===== config.mk =====
export PLATFORM = ihp-sg13g2
export DESIGN_NAME = instruction_fetch_unit
export DESIGN_NICKNAME = d
export VERILOG_FILES = /design/src/rtl/fetch_pkg.sv /design/src/rtl/instruction_fetch_unit.sv
export SDC_FILE = /design/constraint.sdc
export NUM_CORES = 1
export LEC_CHECK = 0
export BUFFER_PORTS_ARGS = -buffer_cell sg13g2_buf_2
export CORE_MARGIN = 25
export CORE_UTILIZATION = 35
export DETAILED_ROUTE_END_ITERATION = 8
export SLEW_MARGIN = 20
export SYNTH_ARGS = -nofsm -noshare
export SYNTH_HDL_FRONTEND = slang
export SYNTH_SLANG_ARGS = --single-unit

===== constraint.sdc =====
create_clock -name clk -period 3.75 [get_ports clk]
set_input_delay 0.75 -clock clk [delete_from_list [all_inputs] [get_ports clk]]
set_output_delay 0.75 -clock clk [all_outputs]
set_load 0.03 [all_outputs]

===== src/rtl/fetch_pkg.sv =====
// fetch_pkg: shared state encoding and PC helpers for the instruction fetch front end.
package fetch_pkg;
    typedef enum logic [1:0] {FETCH_IDLE, FETCH_REQ, FETCH_WAIT, FETCH_HOLD} fetch_state_t;
    localparam int INST_BYTES = 4;
    function automatic logic [63:0] align_pc(input logic [63:0] pc);
        return {pc[63:2], 2'b00};
    endfunction
endpackage


===== src/rtl/instruction_fetch_unit.sv =====
// instruction_fetch_unit: owns the PC, issues one imem request at a time and
// writes each returned instruction into the instruction buffer.
module instruction_fetch_unit
    import fetch_pkg::*;
#(
    parameter int INST_WIDTH = 32,
    parameter int ADDR_WIDTH = 32,
    parameter logic [ADDR_WIDTH-1:0] RESET_PC = '0
) (
    input  logic                  clk,
    input  logic                  reset,
    input  logic                  fetch_en,
    input  logic                  redirect_valid,
    input  logic [ADDR_WIDTH-1:0] redirect_pc,
    output logic                  imem_req_valid,
    input  logic                  imem_req_ready,
    output logic [ADDR_WIDTH-1:0] imem_req_addr,
    input  logic                  imem_resp_valid,
    input  logic [INST_WIDTH-1:0] imem_resp_data,
    output logic                  buf_write_en,
    output logic [INST_WIDTH-1:0] buf_data,
    input  logic                  buf_full
);
    fetch_state_t          state_q, after_write;
    logic [ADDR_WIDTH-1:0] pc_q, redirect_aligned;
    logic [INST_WIDTH-1:0] hold_q;
    logic                  drop_q, accept;

    assign redirect_aligned = ADDR_WIDTH'(align_pc(64'(redirect_pc)));
    assign accept           = state_q == FETCH_REQ && imem_req_ready;
    assign after_write      = fetch_en ? FETCH_REQ : FETCH_IDLE;
    assign imem_req_valid   = state_q == FETCH_REQ;
    assign imem_req_addr    = pc_q;
    // A redirect in the same cycle kills any write, direct or from the hold register.
    assign buf_write_en = !redirect_valid && !buf_full &&
                          ((state_q == FETCH_WAIT && imem_resp_valid && !drop_q) || state_q == FETCH_HOLD);
    assign buf_data = state_q == FETCH_HOLD ? hold_q :
                      (state_q == FETCH_WAIT && imem_resp_valid) ? imem_resp_data : '0;

    always_ff @(posedge clk or negedge reset) begin
        if (!reset) begin
            state_q <= FETCH_IDLE;
            pc_q    <= RESET_PC;
            hold_q  <= '0;
            drop_q  <= 1'b0;
        end else begin
            case (state_q)
                FETCH_IDLE: if (!redirect_valid && fetch_en) state_q <= FETCH_REQ;
                FETCH_REQ: if (imem_req_ready) begin
                    state_q <= FETCH_WAIT;
                    drop_q  <= redirect_valid;
                end
                FETCH_WAIT: if (imem_resp_valid) begin
                    drop_q  <= 1'b0;
                    state_q <= (redirect_valid || drop_q) ? FETCH_REQ : buf_full ? FETCH_HOLD : after_write;
                    if (buf_full) hold_q <= imem_resp_data;
                end else if (redirect_valid) begin
                    drop_q <= 1'b1;
                end
                FETCH_HOLD: if (redirect_valid) state_q <= FETCH_REQ;
                            else if (!buf_full) state_q <= after_write;
                default: state_q <= FETCH_IDLE;
            endcase
            if (redirect_valid) pc_q <= redirect_aligned;
            else if (accept) pc_q <= pc_q + ADDR_WIDTH'(INST_BYTES);
        end
    end
endmodule


==> results of run 1 <==
[layout make-up]
class	count	area (sq um)	area share, %
sequential	65	3180	40.0
multi-input combinational	228	2610	32.8
timing repair buffer	169	1470	18.4
clock buffer	17	392	4.93
inverter	38	207	2.60
clock inverter	15	81.6	1.03
tie	2	14.5	0.182
[cells in the mapped netlist (2+ instances only)]
cell type and instances:
xor2_1 19, o21ai_1 31, nand2_1 39, nand4_1 13, mux2_1 33, nand3_1 7
a21oi_1 8, xnor2_1 11, nor4_1 8, buf_8 2, inv_1 38, buf_2 4
a22oi_1 33, and4_1 3, nor2_1 5, nor3_1 3, and3_1 2, dfrbpq_1 65
and2_1 6, or3_1 2, buf_1 21
[worst reg2reg max path: stages, from the launching register on]
cell and delay, ns:
dfrbpq_1 0.18, inv_1 0.06, nor3_1 0.47, and2_1 0.30
buf_1 0.24, buf_1 0.27, mux2_1 0.22
[flip-flops by register name, indices dropped and copies added (netlist names)]
signal and cells:
state_q 2, imem_req_addr 30, drop_q 1, hold_q 32
[routing by layer]
layer	global-route usage [%]	up-vias
Metal2	17.2	1387
Metal3	8.14	60
Metal5	0	-
Metal1	-	1628
Metal4	0	0
[worst paths after layout]
check,from,to,slack (ns),depth (start not counted)
max reg2reg,state_q[1],hold_q[21],1.90,6
min reg2reg,hold_q[18],hold_q[18],0.32,1
min,hold_q[18],hold_q[18],0.32,1
min in group asynchronous,reset,imem_req_addr[13],0.60,1
max,imem_resp_valid,buf_data[29],1.12,7
max in group asynchronous,reset,hold_q[19],2.36,4
[cells by family (layout without fill, tap and decap cells)]
| kind of cell | Yosys count | count (layout) | synth area share [%] |
|---|---|---|---|
| and+or+nand+nor | 92 | 92 | 13.5 |
| xor gates and xnor gates | 30 | 30 | 6.96 |
| other | 1 | 2 | 0.116 |
| muxes | 33 | 33 | 9.57 |
| DFF | 65 | 65 | 50.9 |
| AOI/OAI and AO/OA | 73 | 73 | 11.6 |
| buffers and inverters | 66 | 239 | 7.31 |
[per-stage QoR]
stage / hold WS (ns) / instance area (sq um) / total power, mW / cells
2_1_floorplan: 0.300 / 6270 / 1.79 / 361
3_3_place_gp: 0.310 / 7480 / 2.04 / 502
3_5_place_dp: 0.312 / 7480 / 2.06 / 502
4_1_cts: 0.323 / 7950 / 2.61 / 534
5_1_grt: 0.331 / 7950 / 2.72 / 534
6_report: 0.319 / 7950 / 2.59 / 534
[power breakdown]
group / total, mW / internal, mW / switching, mW
clock: 0.544 / 0.333 / 0.210
sequential: 1.31 / 1.22 / 0.0873
combinational: 0.737 / 0.305 / 0.432
==> results list, run 1 <==
- The worst path uses 70.2% of the clock period.
- For this run, the top clock speed supported by timing is between 0.3 and 0.4 GHz.
* Post-detailed-route DRC marker count: 0
- Via count: 3075
- Worst Setup Slack post-DPL: 1.08 ns
* Number of buffers added to fix hold violations after cts: 0
- The synthesized netlist contains 28 unique library cells.
* Yosys warning total: 1
- Final setup TNS: 0 ns
- Unrepaired setup endpoints after global routing: false
- Type of the most critical hold path: reg2reg
- Later-pin clock latency in the skew report: 0.33 ns
* Input/output buffers: roughly 130
- Number of global-route vias before repair: approximately 3200
- Max-slew headroom: 77.2%
* Share of the yosys chip area belonging to registers: 50.9%
- Slew at the pin with the worst max-slew slack: 0.573 ns
- Measured along the y axis, the die boundary spans roughly 180 um.
* Cell chain of the critical path: buf_2 > inv_1 > nor3_1 > buf_1 > a22oi_1 > inv_1 > buf_2
* Maximum fanout encountered on the critical timing path: 8
* Wire length on Metal2: around 9 mm
- Crit-path max cell delay: 0.46 ns
- Once layout is complete, the utilization of the core stands at a little under half.
- After synthesis, the largest area contributor takes up between 50% and 60% of total cell area.
* Violations in the final reports: fanout limit
- Setup slack of the critical path after layout: 1.12 ns
* Number of maximum-capacitance violations: 0
- From synthesis to final layout, the design area changed by 27.1%.
- Number of max-slew violations in the final report: 0
- Number of buffers between clock root and the deepest sink: 2
- Detail Route Antenna Nets: 0
- Counting the buffers created by CTS gives 17.
* Required time reported for the critical path endpoint: 3.00 ns
* Cells taking the most area after synthesis: dfrbpq_1 (51%), mux2_1 (9.6%), a22oi_1 (5.7%)
- Wire segments on Metal3 add up to around 5.6 mm in the final route.
* Maximum number of pins on one net before global-route repair: 17
* Top routing layer in use: Metal4
- TritonCTS built the clock tree.
* Number of DRC violations after detailed-routing iteration 0: ~180
- During tapcell insertion the tool placed 0 well taps.
- The first TritonRoute pass finished after 4 iterations.
* Final Net Count: 592
- Post-CTS sizing: 0
- After floorplanning, the core was divided into 34 placement rows.
- Initial Utilization: 36.6%
* First-pass GRT wire length: 22.9 mm
- For this run, the leading register cell type out of synthesis is dfrbpq_1.
- Setup violations remaining at the end of the flow were counted as 0.
- Routed wire length on Metal4: about 310 um
- Antenna violations before repair: 0
- Post-synthesis cell type with the largest combined area: dfrbpq_1
- Number of synthesized register bits: between 60 and 70
* Setup skew after layout: around 0.0035 ns
* Kind of cell adding the most delay to the critical path: buffers and inverters
- The analysis attributes to cell leakage a power of 612 nW.
- Post-Synthesis Cells: 360
* Die Area: 0.0338 sq mm
- Share of cells above drive strength 1: around 28%
- Buffers added to address setup during post-CTS repair amount to 0.
- The floorplan step defined a core boundary enclosing ~0.017 sq mm.
- Leading cell type in the layout, fill and taps excluded: buf_2
- For the worst setup path, the data arrival time is 1.88 ns.
- The final layout contains routed wiring with a total length of approximately 15 mm.
* Count of pins on the block boundary: 137
* Average vias per placed instance: 5.76
- Critical Path Sink Type: output port
- Routed length per instance: 28.3 um
* HPWL reported at the end of detailed placement: ~12 mm
- Tmin final: 2.63 ns
- The cell sitting at the root of the clock tree is a buf_4.
- The die is 184 um wide.
- GRT Residual Overflow: 0
* Synthesized area: 0.00626 sq mm
- Status: finished, violations left
- Worst VDD drop: between 4 and 5 mV
- The number of max-fanout violations in the final report was 1.
* H-tree Lvls: 4
- Clock Pin Slew Worst Setup and Hold Paths: 0.03 ns
* Number of endpoints with negative hold slack in the final report: 0
- Crit Path Class: in2out
- Routability-driven placement finished with a final weighted congestion of 0.525.
- For this design, the sink count on the clock tree is 65.
* Bufs and invs on worst path: 5
* Number of fill cells: 1052
- Total routing usage reported by global routing: just over 6%
- A synthesized cell averages approximately 17 sq um.
* Slowest stage cell, crit path: nor3_1
- Ant diodes: 0
- Power density over cell area: 325 mW/mm^2
- Critical Path Start Type: input port
* Leading cell types in the layout, fill and taps excluded: buf_2 (132), dfrbpq_1 (65), inv_1 (53), nand2_1 (39), buf_1 (37)
Power figures use the tool's default switching activity.
==> inputs of run 2 (changes only) <==
==> constraint.sdc (replaced) <==
create_clock -name clk -period 2.49 [get_ports clk]
set_input_delay 0.498 -clock clk [delete_from_list [all_inputs] [get_ports clk]]
set_output_delay 0.498 -clock clk [all_outputs]
set_load 0.03 [all_outputs]
==> run 2 against run 1 <==
Net effect:
- register-to-register slack got worse by 1.1 ns
- clock power rose by 51%
- combinational power rose by 51%
- cell count rose by 0.19%
- design area rose by 0.11%
- the flow still finishes with violations (fanout limit)
- wire length barely moved
- via count fell by 0.52%
- setup slack got worse by 0.63 ns
- critical endpoint is now buf_data[30]
- die area did not move
- critical path type is now reg2out
- global-route usage barely moved
- hold slack barely moved
==> results list, run 2 (same netlist as run 1, synthesis figures left out) <==
- Status: finished, violations left
- The checks that failed: fanout limit.
- Kind of cell adding the most delay to the critical path: buffers and inverters
* Initial Utilization: 36.6%
- Dividing the final minimum period by the clock period gives 80.4%.
- Share of cells above drive strength 1: 28.4%
- Required time reported for the critical path endpoint: between 1.5 and 2 ns
* Wire length on Metal3: 5.76 mm
- Slew at the pin with the worst max-slew slack: 0.446 ns
* Routed length per instance: 28.3 um
- Final hold slack: 0.319 ns
- No sink is reached through more buffers than the 2 on the longest clock path.
- Relative to the synthesized area, the layout overhead comes to 27.3%.
- The critical path contains buffers and inverters numbering 6 combined.
- Pin placement for this block handled between 100 and 150 I/O pins.
* Final setup TNS: 0 ns
- The initialized floorplan defines 34 standard-cell rows.
* Count of placed standard cells in the final layout, fillers left out: 535
- On the final layout, the worst clock skew is about 0.0033 ns.
* Maximum number of pins on one net before global-route repair: 17
- CTS built an H-tree with a depth of 4.
- Detailed placement ended at an HPWL of 12.4 mm.
* Num CTS Buffers: 17
- In this run the static leakage power is 613 nW.
* Most flop-heavy register: hold_q
- Crit Path Class: reg2out
* Depth of the most critical reg-to-reg path: 8
* Slowest stage cell, crit path: buf_1
- Critical Path Start Type: flop
- Number of tap cells added at floorplan: 0
- Cell chain of the critical path: buf_1 > inv_1 > nor3_1 > buf_1 > buf_1 > a22oi_1 > inv_1 > buf_2
* Post-DP Area: 0.00749 sq mm
* Total routing usage reported by global routing: 6.05%
- Setup violators final: 0
* Number of maximum-capacitance violations: 0
- The tree is rooted in a buf_4.
- Maximum fanout encountered on the critical timing path: 8
- Counting the fill cells in the layout gives just over 1000.
- Leading cell types in the layout, fill and taps excluded: buf_2 (133), dfrbpq_1 (65), inv_1 (53), nand2_1 (39), buf_1 (37)
- The register with the most flip-flops in the layout has 32 of them.
- Crit-path max cell delay: 0.21 ns
- Leading cell type in the layout, fill and taps excluded: buf_2
- Core utilization of the finished layout: 46.6%
- Subtracting the final worst setup slack from the clock period gives 2.00 ns.
- For this run the aggregate overflow at the end of global routing stands at 0.
- Cell repeated most along the worst path: buf_1
- Measured along the x axis, the die boundary spans 184 um.
- Worst VDD drop: 4.96 mV
- Wire length on Metal2: 9.20 mm
- Number of max-slew violations in the final report: 0
* Unrepaired setup endpoints after global routing: false
- Once the clock tree was built, the setup fixing pass inserted 0 buffers.
* Post-CTS sizing: 0
* CTS tree: built
- For this block, the routed nets add up to 15.1 mm of wire.
- In this run the worst hold path is classified as reg2reg.
- Post-detailed-route DRC marker count: 0
- Number of DRC violations after detailed-routing iteration 0: approximately 130
- Routed wire length on Metal4: 163 um
- The later pin in the worst-skew pair is clocked with a latency of 0.33 ns.
- For flop-to-flop paths, the worst setup slack is 0.81 ns.
- Core box area: 0.0171 sq mm
* Vertical extent of the die: 184 um
- In this run the critical register-to-register path is launched from state_q[1].
- The initial antenna violation count was 0.
* Die Area: 0.0338 sq mm
* Input/output buffers: 132
- At the end of routability-driven placement, the weighted congestion stood at about 0.52.
- Worst flop-to-flop path endpoint: imem_req_addr[10]
- First-pass GRT wire length: 22.8 mm
- Before antenna repair, the detailed router went through 4 iterations.
* Detail Route Antenna Nets: 0
- Pins over their fanout limit: 1
- Terminating pin of the worst hold path: hold_q[26]
- The number of global-route vias before repair was 3175.
* Number of sinks handled by clock tree synthesis: 65
- The worst hold path begins at hold_q[26].
- Fmax: between 0.4 and 0.5 GHz
- Number of endpoints with negative hold slack in the final report: 0
- After clock tree synthesis, the clock-pin slew on the worst setup and hold paths is 0.03 ns.
- The repair_antennas step left the layout with diodes totalling 0.
- Number of buffers added to fix hold violations after cts: 0
* Fin area: between 0.007 and 0.008 sq mm
* Average vias per placed instance: 5.72
- In this run the tightest slew margin relative to its limit is 82.2%.
- STA classifies the critical path endpoint as an output port.
- Power spread over the standard cell area amounts to a little under 500 mW/mm^2.
- Via count: 3059
* Critical path arrival: 1.50 ns
* Final Net Count: 593
* Placed Cells incl. Taps: a little over 500
- Worst hold path stage count: 1
run 2: how the worst max path moves through the flow:
stage                     slack [ns]  cells after the start            to             from
after global routing            0.29                      8  buf_data[11]       state_q[1]
after CTS                       0.44                      8  buf_data[11]       state_q[1]
after detailed placement        0.60                      8  buf_data[11]  imem_resp_valid
after floorplan                 0.76                      3  buf_write_en   redirect_valid
after global placement          0.61                      8  buf_data[24]  imem_resp_valid
final                           0.49                      8  buf_data[30]       state_q[1]
run 2: final cells by class:
cell class / instances / area [sq um] / share of cell area (%)
multi-input cells: 228 / 2610 / 32.8
flip-flops and latches: 65 / 3180 / 40.0
clock buffers: 17 / 392 / 4.92
clock inverters: 15 / 81.6 / 1.03
inverters: 38 / 207 / 2.60
repair buffers: 170 / 1480 / 18.5
tie cells: 2 / 14.5 / 0.182
run 2: metrics by stage:
| step | power, mW | setup WS (ns) |
|---|---|---|
| finish | 3.90 | 0.489 |
| global route | 4.09 | 0.294 |
| CTS | 3.93 | 0.443 |
| detailed placement | 3.10 | 0.605 |
| global placement | 3.08 | 0.611 |
| floorplan | 2.70 | 0.763 |
run 2: power by group:
group | total [mW] | switching, mW | internal [mW]
clock network | 0.824 | 0.322 | 0.502
logic | 1.11 | 0.650 | 0.460
registers | 1.96 | 0.125 | 1.84
run 2: routing by layer:
layer	vias to the layer above	share of wire, %	GRT usage (%)
Metal5	-	0	0
Metal4	0	1.1	0
Metal3	37	38	8.50
Metal2	1385	61	16.6
Metal1	1637	-	-
==> inputs of run 3 (changes only) <==
--- a/config.mk
+++ b/config.mk
@@ -5,6 +5,7 @@
 export SDC_FILE = /design/constraint.sdc
 export NUM_CORES = 1
 export LEC_CHECK = 0
+export ABC_AREA = 1
 export BUFFER_PORTS_ARGS = -buffer_cell sg13g2_buf_2
 export CORE_MARGIN = 25
 export CORE_UTILIZATION = 35
==> constraint.sdc (replaced) <==
create_clock -name clk -period 1.6 [get_ports clk]
set_input_delay 0.32 -clock clk [delete_from_list [all_inputs] [get_ports clk]]
set_output_delay 0.32 -clock clk [all_outputs]
set_load 0.03 [all_outputs]
==> run 3 against run 2 <==
Net effect:
- the flow finishes with violations (fanout limit, setup timing)
- synthesized area rose by 3.3%
- clock-buffer cell count stayed put
- clock power grew 55%
- design area up 9.9%
- global-route usage up 0.24 points
- sequential share of layout area shrank 3.5 points
- critical path type is now reg2reg
- highest routed layer unchanged
==> results list, run 3 <==
- The worst path uses 127% of the clock period.
- Maximum number of pins on one net before global-route repair: 17
- The clock network burns 19.6% of the power.
- Ranked by total cell area, the synthesized netlist is headed by dfrbpq_1 (49%), nand2_1 (14%), o21ai_1 (11%).
* Most flop-heavy register: hold_q
- Routed wire length: about 16 mm
- The first global-routing pass estimated 24.5 mm of wire.
* Critical Path Sink Type: flop
* Via count: between 3000 and 4000
- Violations in the final reports: fanout limit, setup timing
- The tool flagged a number of max-cap violations equal to 0.
* Static leakage: 616 nW
- A synthesized cell averages 13.7 sq um.
- Initial Utilization: 36.1%
* Switching Power: 2.00 mW
- Number of buffers between clock root and the deepest sink: 2
* Kind of cell adding the most delay to the critical path: simple AND/OR/NAND/NOR gates
- Detailed routing placed a total of 7.98 mm of wire on Metal3.
- For this run, the number of Yosys warnings is 1.
* RR Startpoint: imem_req_addr[4]
- Type of the most critical hold path: in2reg
- Synthesized-area fraction occupied by xor and xnor cells: around 1.1%
- TritonCTS built the clock tree.
- Share of the yosys chip area belonging to registers: 49.3%
- Worst min-delay path startpoint: redirect_pc[7]
* Die W: roughly 190 um
* Detail Route Antenna Nets: 0
- Of the total power, registers draw 49.0%.
- Counting the buffers created by CTS gives 17.
* Later-pin clock latency in the skew report: about 0.33 ns
* Depth of the most critical reg-to-reg path: 14
- Max reg flops: 32
- At the end of routability-driven placement, the weighted congestion stood at 0.574.
- Row Count: 35
- The synthesized design devotes to its leading area cell type between 40% and 50% of total area.
- Share of cell area taken by muxes after synthesis: 0%
* Crit Path Class: reg2reg
- The highest layer touched by signal routing is Metal4.
- Portion of total power attributed to combinational logic: 31.4%
* Crit-path max cell delay: 0.20 ns
- Antenna violations before repair: 0
- The number of max-slew violations in the final report came to 0.
- STA classifies the critical path startpoint as a flop.
- Dominant combinational cell family by area after synthesis: simple AND/OR/NAND/NOR gates
- Slowest stage cell, crit path: nor3_2
- Core box area: 0.0179 sq mm
- Average vias per placed instance: 5.23
* Most used standard cell by instance count after synthesis: nand2_1
- Fmax: 0.492 GHz
- The total overflow left after global routing is 0.
- Traced cell by cell, the critical path runs through nand3_1 > nor3_2 > nand4_1 > nor3_2 > nand4_1 > nor3_2 > nand4_1 > nor3_2 > nand4_1 > nor3_2 > nand3_1 > buf_1 > nand3_1 > nand2_1.
- Power density over cell area: 749 mW/mm^2
* Most frequently used flop master after synthesis: dfrbpq_1
- After synthesis the netlist holds a flip-flop and latch count of 65.
- Worst flop-to-flop path endpoint: imem_req_addr[30]
* Worst hold path stage count: 3
- After detailed routing, the Metal4 layer carries 138 um of wire.
- Number of tap cells added at floorplan: 0
- Counting I/O delays and the setup requirement, the final critical path takes 2.03 ns.
* HPWL reported at the end of detailed placement: between 10 and 15 mm
- The synthesized netlist devotes 14.1% of its cell area to compound gates.
- The repair_antennas step left the layout with diodes totalling 0.
- After the first detailed-routing iteration, the DRC count stood at 242.
- The die covers 0.0346 sq mm.
- Number of endpoints with negative hold slack in the final report: 0
- Number of fill cells: 1117
- The internal portion of the total power is roughly 4.6 mW.
* Terminating pin of the worst hold path: imem_req_addr[7]
- Unrepaired setup endpoints after global routing: true
- The die is 186 um tall.
- Of the cells placed in the final design, the portion with a size suffix greater than 1 is 27.1%.
- At the worst endpoint, the arrival time is 2.25 ns.
* H-tree Lvls: 4
* Register-to-register setup slack: -0.43 ns
- Required time reported for the critical path endpoint: between 1.5 and 2 ns
- Clock-pin slew was measured on the worst setup and hold paths at 0.04 ns.
- Top cell types by occurrence after synthesis: nand2_1 (123), o21ai_1 (76), dfrbpq_1 (65), inv_1 (65), nand3_1 (37)
- The completed layout was analyzed and its total power is 6.56 mW.
- Clock tree synthesis found a total of 65 sinks.
* Synthesized area: between 0.006 and 0.007 sq mm
* Status: finished, violations left
* Final setup TNS: -2.81 ns
- On the final layout, the worst clock skew is 0.00371 ns.
- Counting every instance in the synthesized netlist gives about 470.
* Max-slew headroom: between 80% and 90%
* Root Buffer Master: buf_4
- Count of pins on the block boundary: 137
- Hold repair after CTS inserted 0 buffers.
- The number of max-fanout violations in the final report is 1.
- The number of global-route vias before repair is approximately 3800.
- Bufs and invs on worst path: 1
* Number of search-and-repair iterations in the first detailed-routing pass: 4
- In the layout the commonest cells are buf_2 (144), nand2_1 (123), inv_1 (77), o21ai_1 (76), buf_1 (62).
- Leading cell type in the layout, fill and taps excluded: buf_2
- The cell that appears most often on the critical path is nor3_2.
- P&R area growth vs syn: 35.4%
- In the post-route analysis, the smallest setup slack over all paths is -0.433 ns.
- For this block, wires on Metal2 add up to a little over 8 mm.
* Total routing usage reported by global routing: 6.29%
- Setup violators final: 11
* Maximum fanout encountered on the critical timing path: 5
- For the pin with the worst max-slew slack, the measured transition is about 0.27 ns.
- The synthesized netlist contains 23 unique library cells.
* Input/output buffers: 132
- The biggest area contributor in the post-synthesis netlist is dfrbpq_1.
- Across the VDD grid, the largest voltage drop is just under 7 mV.
- Of the total synthesized cell area, the portion taken by AND, OR, NAND and NOR gates is 27.1%.
- Post-detailed-route DRC marker count: 0
- Final Net Count: 752
- After detailed routing, the average wire length per cell comes to 23.4 um.
- Switching share of power: 30.5%
run 3: cell types whose count changed after synthesis, moves of 23 or more:
cell / before / now
a22oi_1: 33 / 10
nand2_1: 39 / 123
o21ai_1: 31 / 76
inv_1: 38 / 65
nand3_1: 7 / 37
mux2_1: 33 / 0
run 3: worst max path at each step:
stage	start	end	slack, ns	cells past startpoint
finish	imem_req_addr[4]	imem_req_addr[30]	-0.43	14
global route	imem_req_addr[4]	imem_req_addr[30]	-0.65	14
CTS	imem_req_addr[4]	imem_req_addr[31]	-0.45	14
detailed placement	imem_req_addr[4]	imem_req_addr[31]	-0.45	14
global placement	imem_req_addr[4]	imem_req_addr[31]	-0.41	14
floorplan	imem_req_addr[2]	imem_req_addr[31]	-0.72	14
run 3: cell families (layout without fill, tap and decap cells):
| kind of cell | Yosys count | count (layout) |
|---|---|---|
| other | 1 | 2 |
| AO/OA/AOI/OAI | 98 | 98 |
| flip-flops | 65 | 65 |
| XOR/XNOR | 5 | 5 |
| buffers and inverters | 89 | 311 |
| AND/OR/NAND/NOR | 213 | 213 |
run 3: tightest hold or removal path, cell delays in order:
cell,delay [ns]
buf_2,0.06
inv_1,0.03
o21ai_1,0.05
run 3: final cells by class:
type / count / area (sq um) / area share (%)
clock inverter: 15 / 81.6 / 0.933
clock buffer: 17 / 392 / 4.48
multi-input combinational: 316 / 2750 / 31.4
timing repair buffer: 214 / 1960 / 22.4
inverter: 65 / 363 / 4.15
tie: 2 / 14.5 / 0.166
sequential: 65 / 3190 / 36.5
run 3: timing repair:
action / CTS / global route
pin swaps: 6 / 12
endpoints found under the setup margin: 44 / 52
setup buffers: 4 / 7
gates resized for setup: 8 / 20
run 3: power groups by stage:
stage                     combinational (mW)  sequential [mW]  clock [mW]
after global placement                  1.89             3.23           0
after CTS                               1.96             3.22        1.31
after floorplan                         1.07             3.30           0
after detailed placement                1.94             3.23           0
after global routing                    2.28             3.27        1.38
final                                   2.06             3.22        1.28
run 3: per-stage QoR:
step | cell area [sq um] | hold WS, ns | worst slack (ns) | cells | utilization, %
after floorplan | 6480 | 0.268 | -0.718 | 472 | -
after global routing | 8750 | 0.137 | -0.654 | 694 | 48.9
final | 8750 | 0.163 | -0.433 | 694 | 48.9
after CTS | 8570 | 0.155 | -0.453 | 688 | 47.9
after detailed placement | 8050 | 0.282 | -0.450 | 652 | 44.9
after global placement | 8050 | 0.277 | -0.406 | 652 | 44.9
run 3: layer usage:
metal   vias to the layer above  GRT usage, %
Metal1                     2008             -
Metal2                     1582          14.4
Metal3                       43          11.1
Metal4                        0             0
Metal5                        -             0
